<file path="src/rtl/pulse_repeat_pkg.sv">
// Shared types and default widths for the pulse repeat generator.
// Latency: n/a (types and constants only).
// Backpressure: n/a.
package pulse_repeat_pkg;

  typedef enum logic [0:0] {IDLE, RUN} prg_state_e;

  localparam int PRG_CNT_W = 8;
  localparam int PRG_GAP_W = 8;

endpackage

</file>
<file path="src/rtl/prg_down_counter.sv">
// Loadable down-counter with a zero flag; saturates at zero instead of wrapping.
// Latency: load/decrement take effect on the next rising edge.
// Backpressure: none; the count only moves when load or dec is asserted.
module prg_down_counter #(
  parameter int W = 8
) (
  input  logic         clk,
  input  logic         rst_n,
  input  logic         load,
  input  logic         dec,
  input  logic [W-1:0] load_val,
  output logic [W-1:0] cnt,
  output logic         zero
);

  // Load has priority over decrement; decrement stops at zero.
  always_ff @(posedge clk or negedge rst_n) begin
    if (!rst_n) begin
      cnt <= '0;
    end else if (load) begin
      cnt <= load_val;
    end else if (dec && (cnt != '0)) begin
      cnt <= cnt - W'(1);
    end
  end

  assign zero = (cnt == '0);

endmodule

</file>
<file path="src/rtl/pulse_repeat_gen.sv">
// Repeated event source: N (or unbounded) single-cycle pulses spaced gap+1 cycles. Optional PRG_ERR_EN.
// Latency: first pulse in the cycle right after the edge that accepts start; all outputs registered.
// Backpressure: none; start is ignored while busy, stop aborts at the next edge with no further pulses.
module pulse_repeat_gen
  import pulse_repeat_pkg::*;
#(
  parameter int CNT_W = PRG_CNT_W,
  parameter int GAP_W = PRG_GAP_W
) (
  input  logic             clk,
  input  logic             rst_n,
  input  logic             start,
  input  logic             forever_mode,
  input  logic [CNT_W-1:0] repeat_cnt,
  input  logic [GAP_W-1:0] gap,
  input  logic             stop,
  output logic             busy,
  output logic             pulse_o,
  output logic [CNT_W-1:0] pulse_idx,
  output logic             done,
  output logic             err
);

  prg_state_e       state, state_nxt;
  logic             pulse_nxt, done_nxt;
  logic [CNT_W-1:0] idx_nxt;
  logic             forever_q, forever_nxt;
  logic [GAP_W-1:0] gap_q, gap_nxt;

  logic             gap_load, gap_dec, gap_zero;
  logic [GAP_W-1:0] gap_load_val, gap_cnt;
  logic             rem_load, rem_dec, rem_zero;
  logic [CNT_W-1:0] rem_load_val, rem_cnt;

  // Gap timer: reloaded on every pulse, counts down to zero between pulses.
  // The first load comes straight from the port; reloads use the latched copy
  // so mid-run changes to gap have no effect.
  assign gap_load_val = (state == IDLE) ? gap : gap_q;

  prg_down_counter #(.W(GAP_W)) u_gap_timer (
    .clk      (clk),
    .rst_n    (rst_n),
    .load     (gap_load),
    .dec      (gap_dec),
    .load_val (gap_load_val),
    .cnt      (gap_cnt),
    .zero     (gap_zero)
  );

  // Pulses still owed after the current one; zero during the last pulse.
  assign rem_load_val = repeat_cnt - CNT_W'(1);

  prg_down_counter #(.W(CNT_W)) u_rem_count (
    .clk      (clk),
    .rst_n    (rst_n),
    .load     (rem_load),
    .dec      (rem_dec),
    .load_val (rem_load_val),
    .cnt      (rem_cnt),
    .zero     (rem_zero)
  );

  // State and registered outputs; every output is a flop so consumers see clean strobes.
  always_ff @(posedge clk or negedge rst_n) begin
    if (!rst_n) begin
      state     <= IDLE;
      pulse_o   <= 1'b0;
      done      <= 1'b0;
      pulse_idx <= '0;
      forever_q <= 1'b0;
      gap_q     <= '0;
    end else begin
      state     <= state_nxt;
      pulse_o   <= pulse_nxt;
      done      <= done_nxt;
      pulse_idx <= idx_nxt;
      forever_q <= forever_nxt;
      gap_q     <= gap_nxt;
    end
  end

  // Next-state and next-output decode; stop always beats start and pulse launch.
  always_comb begin
    state_nxt   = state;
    pulse_nxt   = 1'b0;
    done_nxt    = 1'b0;
    idx_nxt     = pulse_idx;
    forever_nxt = forever_q;
    gap_nxt     = gap_q;
    gap_load    = 1'b0;
    gap_dec     = 1'b0;
    rem_load    = 1'b0;
    rem_dec     = 1'b0;
    case (state)
      IDLE: begin
        if (start && !stop) begin
          if (forever_mode || (repeat_cnt != '0)) begin
            state_nxt   = RUN;
            pulse_nxt   = 1'b1;
            idx_nxt     = '0;
            forever_nxt = forever_mode;
            gap_nxt     = gap;
            gap_load    = 1'b1;
            rem_load    = 1'b1;
            done_nxt    = !forever_mode && (repeat_cnt == CNT_W'(1));
          end else begin
            // Zero-length counted run completes immediately without pulsing.
            done_nxt = 1'b1;
          end
        end
      end
      RUN: begin
        if (stop) begin
          state_nxt = IDLE;
        end else if (!forever_q && rem_zero) begin
          // Last pulse was emitted in this cycle; drop busy next cycle.
          state_nxt = IDLE;
        end else if (gap_zero) begin
          pulse_nxt = 1'b1;
          idx_nxt   = pulse_idx + CNT_W'(1);
          gap_load  = 1'b1;
          rem_dec   = !forever_q;
          done_nxt  = !forever_q && (rem_cnt == CNT_W'(1));
        end else begin
          gap_dec = 1'b1;
        end
      end
      default: state_nxt = IDLE;
    endcase
  end

  assign busy = (state == RUN);

`ifdef PRG_ERR_EN
  // Sticky flag for a start request arriving while a run is in progress.
  always_ff @(posedge clk or negedge rst_n) begin
    if (!rst_n) begin
      err <= 1'b0;
    end else if (start && (state == RUN)) begin
      err <= 1'b1;
    end
  end
`else
  assign err = 1'b0;
`endif

endmodule

</file>
<file path="config.mk">
export PLATFORM = ihp-sg13g2
export DESIGN_NAME = pulse_repeat_gen
export DESIGN_NICKNAME = d
export VERILOG_FILES = /design/src/rtl/pulse_repeat_pkg.sv /design/src/rtl/prg_down_counter.sv /design/src/rtl/pulse_repeat_gen.sv
export SDC_FILE = /design/constraint.sdc
export NUM_CORES = 1
export LEC_CHECK = 0
export ABC_AREA = 0
export ABC_CLOCK_PERIOD_IN_PS = 1850
export BUFFER_PORTS_ARGS = -buffer_cell sg13g2_buf_2
export CORE_MARGIN = 20
export CORE_UTILIZATION = 55
export CTS_CLUSTER_SIZE = 5
export DETAILED_ROUTE_END_ITERATION = 6
export HOLD_SLACK_MARGIN = 0.12
export PLACE_DENSITY = 0.78
export SYNTH_ARGS = -nofsm -noshare
export SYNTH_HDL_FRONTEND = slang
export SYNTH_SLANG_ARGS = --single-unit
</file>
<file path="constraint.sdc">
create_clock -name clk -period 1.85 [get_ports clk]
set_clock_uncertainty 0.1 [all_clocks]
set_input_delay 0.2775 -clock clk [delete_from_list [all_inputs] [get_ports clk]]
set_output_delay 0.2775 -clock clk [all_outputs]
set_load 0.05 [all_outputs]
</file>
After elaboration in Yosys (flattened, before gate mapping)
Cells that the tools add are included.
- flip-flop bits (word level): 36
- input bits: 21
- output and inout bits: 12
- word-level logic and storage cells: 74
- add/sub/neg operators: 4
- equal/unequal tests: 7
- multiplexer cells: 35
- bitwise gates (word level): 1
- reductions and logical operators: 19
- operators with widths (kind ; count):
    8-bit two-way mux ; 10
    8-bit nonzero test ; 3
    8-bit by 1-bit subtractor with 8-bit output (second input constant) ; 3
    1-bit two-way mux ; 21
    8-bit by 1-bit == test with 1-bit output (second input constant) ; 2
    8-bit logical NOT ; 2
    8-bit case mux with 2 select lines ; 1
    8-bit by 1-bit adder with 8-bit output (second input constant) ; 1
    1-bit logical AND ; 6
    2-bit by 1-bit != test with 1-bit output (second input constant) ; 3
    1-bit case mux with 2 select lines ; 3
    5-bit AND reduction ; 1
    2-bit != test (second input constant) ; 2
    2-bit nonzero test ; 2
    1-bit logical NOT ; 3
    3-bit AND reduction ; 1
    1-bit logical OR ; 1
    1-bit NOT ; 1

Logic depth before layout (Yosys ltp)
- depth after elaboration: 8
- depth in mapped cells: 8
- mapped depth without buffers: 5

Modules after synthesis
Synthesis repeated with hierarchy kept, for this count alone.
- cells, all modules: 226
- area, all modules: 3764.5 um^2
- modules (own cells, without submodules) (module ; times used ; cells an instance ; area each (um^2) ; sequential area each (um^2)):
    pulse_repeat_gen ; 1 ; 122 ; 2073.8 ; 979.8
    prg_down_counter ; 2 ; 52 ; 845.4 ; 391.9

Least setup slack after synthesis
Ideal clock, no wire load.
- path type: reg2reg
- start: reg state, in the netlist busy
- end: reg u_rem_count.cnt[4]
- library setup time: 125 ps
- arrival time: 1269 ps
- required time: 1625 ps
- path slack: 355 ps
- stages on the path, launching flop included: 7
- path buffers: 1
- clock period less this slack: 1495 ps
- path through: dfrbpq_1 > buf_8 > nor2b_2 > nand4_1 > nor4_1 > xnor2_1 > a21oi_1
- cells in the longest elaborated chain, start to end: 3
- RTL lines (element ; line ; RTL):
    start: declaration ; pulse_repeat_gen.sv:24 ; prg_state_e state, state_nxt;
    start signal: assignment ; pulse_repeat_gen.sv:73 ; state <= state_nxt;
    1-bit two-way mux ; pulse_repeat_gen.sv:94 ; case (state)
    1-bit logical AND ; prg_down_counter.sv:22 ; end else if (dec && (cnt != '0)) begin
    2-bit nonzero test (no source line) ; - ;
    end signal: assignment ; prg_down_counter.sv:21 ; cnt <= load_val;
    end signal: assignment ; prg_down_counter.sv:23 ; cnt <= cnt - W'(1);
    end: declaration ; prg_down_counter.sv:12 ; output logic [W-1:0] cnt,
Several ways; a longest one is shown, not always the timed one.
A chain may end at the register's enable or synchronous reset.

Worst setup path after layout
- start: reg u_rem_count.cnt[0]
- end: reg u_gap_timer.cnt[3]
- cells in the longest elaborated chain, start to end: 7
- RTL lines (element ; line ; RTL):
    8-bit logical NOT (*) ; prg_down_counter.sv:27 ; assign zero = (cnt == '0);
    1-bit logical AND (*) ; pulse_repeat_gen.sv:115 ; end else if (!forever_q && rem_zero) begin
    1-bit two-way mux ; pulse_repeat_gen.sv:115 ;
    1-bit two-way mux ; pulse_repeat_gen.sv:113 ; if (stop) begin
    1-bit two-way mux ; pulse_repeat_gen.sv:94 ;
    1-bit logical AND ; prg_down_counter.sv:22 ;
    2-bit nonzero test (no source line) ; - ;
    end signal: assignment ; prg_down_counter.sv:21 ;
    end signal: assignment ; prg_down_counter.sv:23 ;
    end: declaration ; prg_down_counter.sv:12 ;
Every way passes the cells marked *; elsewhere a longest branch is shown, timed or not.

==> metrics.log <==
INFO  metric core_area = 6592 sq um
INFO  metric regToRegSetupSlack = 0.22 ns
INFO  metric area.sequential = 1764 sq um
INFO  metric initial_core_util = 57.94%
INFO  metric multi_input_area = 1853 sq um
INFO  metric io-pin-count = 33
INFO  metric finalCriticalPeriod = 1.632 ns
INFO  metric hp-start = gap[7]
INFO  metric critical_path.endpoint_type = flop
INFO  metric ctsLongestPathBuffers = 2
INFO  metric max-cap-violations = 0
INFO  metric total_switching_power = 0.4705 mW
INFO  metric num_antenna_cells = 0
INFO  metric clkLatencyLatePin = 0.23 ns
INFO  metric most_common_cell_after_layout_fill_and_taps_aside = dfrbpq_1
INFO  metric flops_latches_synth = 36
INFO  metric yosysWarnings = 1
INFO  metric tritoncts = built
INFO  metric synthesis.instances = 230
INFO  metric number_of_slew_limit_violations_in_the_final_report = 0
INFO  metric reg_to_reg_end = u_gap_timer.cnt[3]$_DFFE_PN0P_
INFO  metric vias_in_the_first_global_route = 1,829
INFO  metric worstPathRequired = 1.83 ns
INFO  metric p_int = 1.599 mW
INFO  metric drv_fanout = 0
INFO  metric first_pass_iteration_count_of_the_detailed_router = 4
INFO  metric reg2reg_from = u_rem_count.cnt[0]$_DFFE_PN0P_
INFO  metric total_of_hold_buffers_inserted_after_clock_tree_synthesis = 0
INFO  metric total_die_area = 15,210 sq um
INFO  metric cts-buffers-inserted = 9
INFO  metric switching_share = 22.73%
INFO  metric reg2regPathDepth = 7
INFO  metric num-nets-final = 304
INFO  metric postCtsSetupRepairBufs = 0
INFO  metric critical_path_arrival = 1.61 ns
INFO  metric drtAntennaViolNets = 0
INFO  metric routed_wire_per_std_cell = 24.52 um
INFO  metric num_vias = 1,800
INFO  metric worst-setup-path-type = reg2reg
INFO  metric post-layout-total-power = 2.070 mW
INFO  metric leakagePower = 164.8 nW
INFO  metric holdCritPathClass = in2reg
INFO  metric syn-mean-instance-area = 16.61 sq um
INFO  metric worst_setup_hold_path_clk_slew = 0.04 ns
INFO  metric place_hpwl = 5.396 mm
INFO  metric run_status = finished, final reports clean
INFO  metric layout_common_cells = dfrbpq_1 (36), buf_2 (31), buf_1 (25)
INFO  metric rsz_0062_raised_after_global_routing = no
INFO  metric p_per_area = 479.9 nW/um^2
INFO  metric worst_hold_path.endpoint = gap_q[7]$_DFFE_PN0P_
INFO  metric drt_first_iter_violations = 65
INFO  metric dieWidth = 123.3 um
INFO  metric grt_first_pass_wirelength = 11.42 mm
INFO  metric fraction_of_layout_cells_with_a_size_suffix_above_1 = 16.49%
INFO  metric hold_viol = 0
INFO  metric floorplan.die.height = 123.3 um
INFO  metric final_number_of_setup_violating_endpoints = 0
INFO  metric syn_to_final_growth = 12.92%
INFO  metric ir_worst_vdd = 5364 uV
INFO  metric global_router_s_overall_resource_usage = 6.632%
INFO  metric mappedNetlistNets = 251
INFO  metric relSlewSlack = 85.24%
INFO  metric final_routed_wirelength = 6.988 mm
INFO  metric cts_repair_resize_count = 0
INFO  metric critPathLaunchType = flop
INFO  metric grt_max_degree = 9
INFO  metric period_share = 88.23%
INFO  metric cts-htree-levels = 3
INFO  metric setup_total_negative_slack = 0 ns
INFO  metric hold_path_depth = 2
INFO  metric comb_power_share = 17.8%
INFO  metric worstMarginPinSlew = 0.3702 ns
INFO  metric max_freq = 0.6127 GHz
INFO  metric synth_cell_types = 31
INFO  metric cts_root_buffer = buf_4
INFO  metric synth_sequential_area_ratio = 46.18%
INFO  metric post_drt_via_cell_ratio = 6.316
INFO  metric cts_sinks = 36
INFO  metric drc = 0
INFO  metric critPathMaxFanout = 7
INFO  metric rows = 21
INFO  metric tapcell.inserted = 0
INFO  metric power.sequential.fraction = 64.2%
INFO  metric global_route.overflow_total = 0
INFO  metric pwr-share-clk = 18.1%
INFO  metric io_port_bufs = 31
INFO  metric fill_cells = 338
INFO  metric grt_antenna_before_repair = 0
INFO  metric post_synthesis_instance_area = 3819 sq um
INFO  metric globalplace.congestion = 0.5200
stage by stage:
stage | utilization [%] | hold WS (ns) | setup slack, ns | area, sq um | instances
finish | 65.43 | 0.1532 | 0.2178 | 4313 | 285
global route | 65.43 | 0.1297 | 0.09700 | 4313 | 285
detailed placement | 63.12 | 0.2076 | 0.1773 | 4160 | 272
floorplan | - | 0.1870 | 0.3552 | 3819 | 230
global placement | 63.12 | 0.2065 | 0.2958 | 4160 | 272
CTS | 65.43 | 0.1441 | 0.2512 | 4313 | 285
cells in the mapped netlist:
cell      count  area (sq um)
and4_1        2         29.03
buf_8         1         23.59
xor2_1        3         43.55
a21o_1        4         50.80
and3_1        3         38.10
buf_2         6         54.43
nand3_1       6         54.43
nor2b_2       1         12.70
nand4_1       7         76.20
dfrbpq_1     36          1764
nor3_2        4         65.32
a22oi_1       5         54.24
and2_1        2         18.14
nand2b_1     11         99.79
nor4_2        1         21.77
nor3_1       12         108.9
nor4_1       10         108.9
o21ai_1      21         190.5
inv_1        11         59.88
nand3b_1      3         38.10
mux2_1       15         272.2
buf_1         8         58.06
or2_1         5         45.36
or3_1         1         12.70
tielo         1         7.258
xnor2_1      13         188.7
nor2b_1       5         45.36
nand2_1       6         43.55
a221oi_1      3         43.55
nor2_1       15         108.9
a21oi_1       9         81.65
flip-flops by register name, indices dropped and copies added (netlist names):
name	cells
gap_q	8
pulse_idx	8
u_gap_timer.cnt	8
pulse_o	1
forever_q	1
done	1
busy	1
u_rem_count.cnt	8
cells by family after synthesis:
| kind of cell | share of synthesized area [%] |
|---|---|
| simple gates | 24.28 |
| mux | 7.126 |
| flops | 46.18 |
| other cells | 0.1900 |
| buf+inv | 5.131 |
| xor+xnor | 6.081 |
| compound gates | 11.02 |
critical path, cell delays in order, from the launching register on:
cell and delay [ns]:
dfrbpq_1 0.22, nor3_2 0.23, nand3_1 0.17, buf_1 0.17, a22oi_1 0.21, buf_1 0.19
o21ai_1 0.11, o21ai_1 0.07
how the worst max path moves through the flow:
stage	start	end	cells after the start	slack, ns
detailed placement	repeat_cnt[5]	u_gap_timer.cnt[3]$_DFFE_PN0P_	8	0.18
floorplan	busy$_DFF_PN0_	u_rem_count.cnt[4]$_DFFE_PN0P_	6	0.36
global placement	repeat_cnt[5]	u_gap_timer.cnt[3]$_DFFE_PN0P_	8	0.30
global route	u_rem_count.cnt[0]$_DFFE_PN0P_	u_gap_timer.cnt[3]$_DFFE_PN0P_	7	0.1
finish	u_rem_count.cnt[0]$_DFFE_PN0P_	u_gap_timer.cnt[3]$_DFFE_PN0P_	7	0.22
CTS	u_rem_count.cnt[0]$_DFFE_PN0P_	u_gap_timer.cnt[3]$_DFFE_PN0P_	7	0.25
metal layers:
metal | vias to the layer above | wire [um] | GRT usage (%) | part of all wire [%]
Metal1 | 948 | - | - | -
Metal2 | 809 | 3679 | 17.00 | 53
Metal3 | 41 | 3136 | 10.34 | 45
Metal4 | 2 | 167 | 0 | 2.4
Metal5 | - | 4 | 0 | 0.057
power groups by stage:
stage | sequential [mW] | combinational [mW] | clock (mW)
after detailed placement | 1.34 | 0.363 | 0
after global placement | 1.33 | 0.351 | 0
after floorplan | 1.32 | 0.267 | 0
after CTS | 1.33 | 0.365 | 0.379
final | 1.33 | 0.368 | 0.374
after global routing | 1.34 | 0.405 | 0.407
cell type report:
class                           instances  area share [%]
Clock buffer                            9           3.029
Tie cell                                1          0.1683
Multi-Input combinational cell        167           42.95
Inverter                               11           1.388
Timing Repair Buffer                   57           11.06
Clock inverter                          4          0.5048
Sequential cell                        36           40.89
No activity file was read; power rests on OpenSTA's default activity.
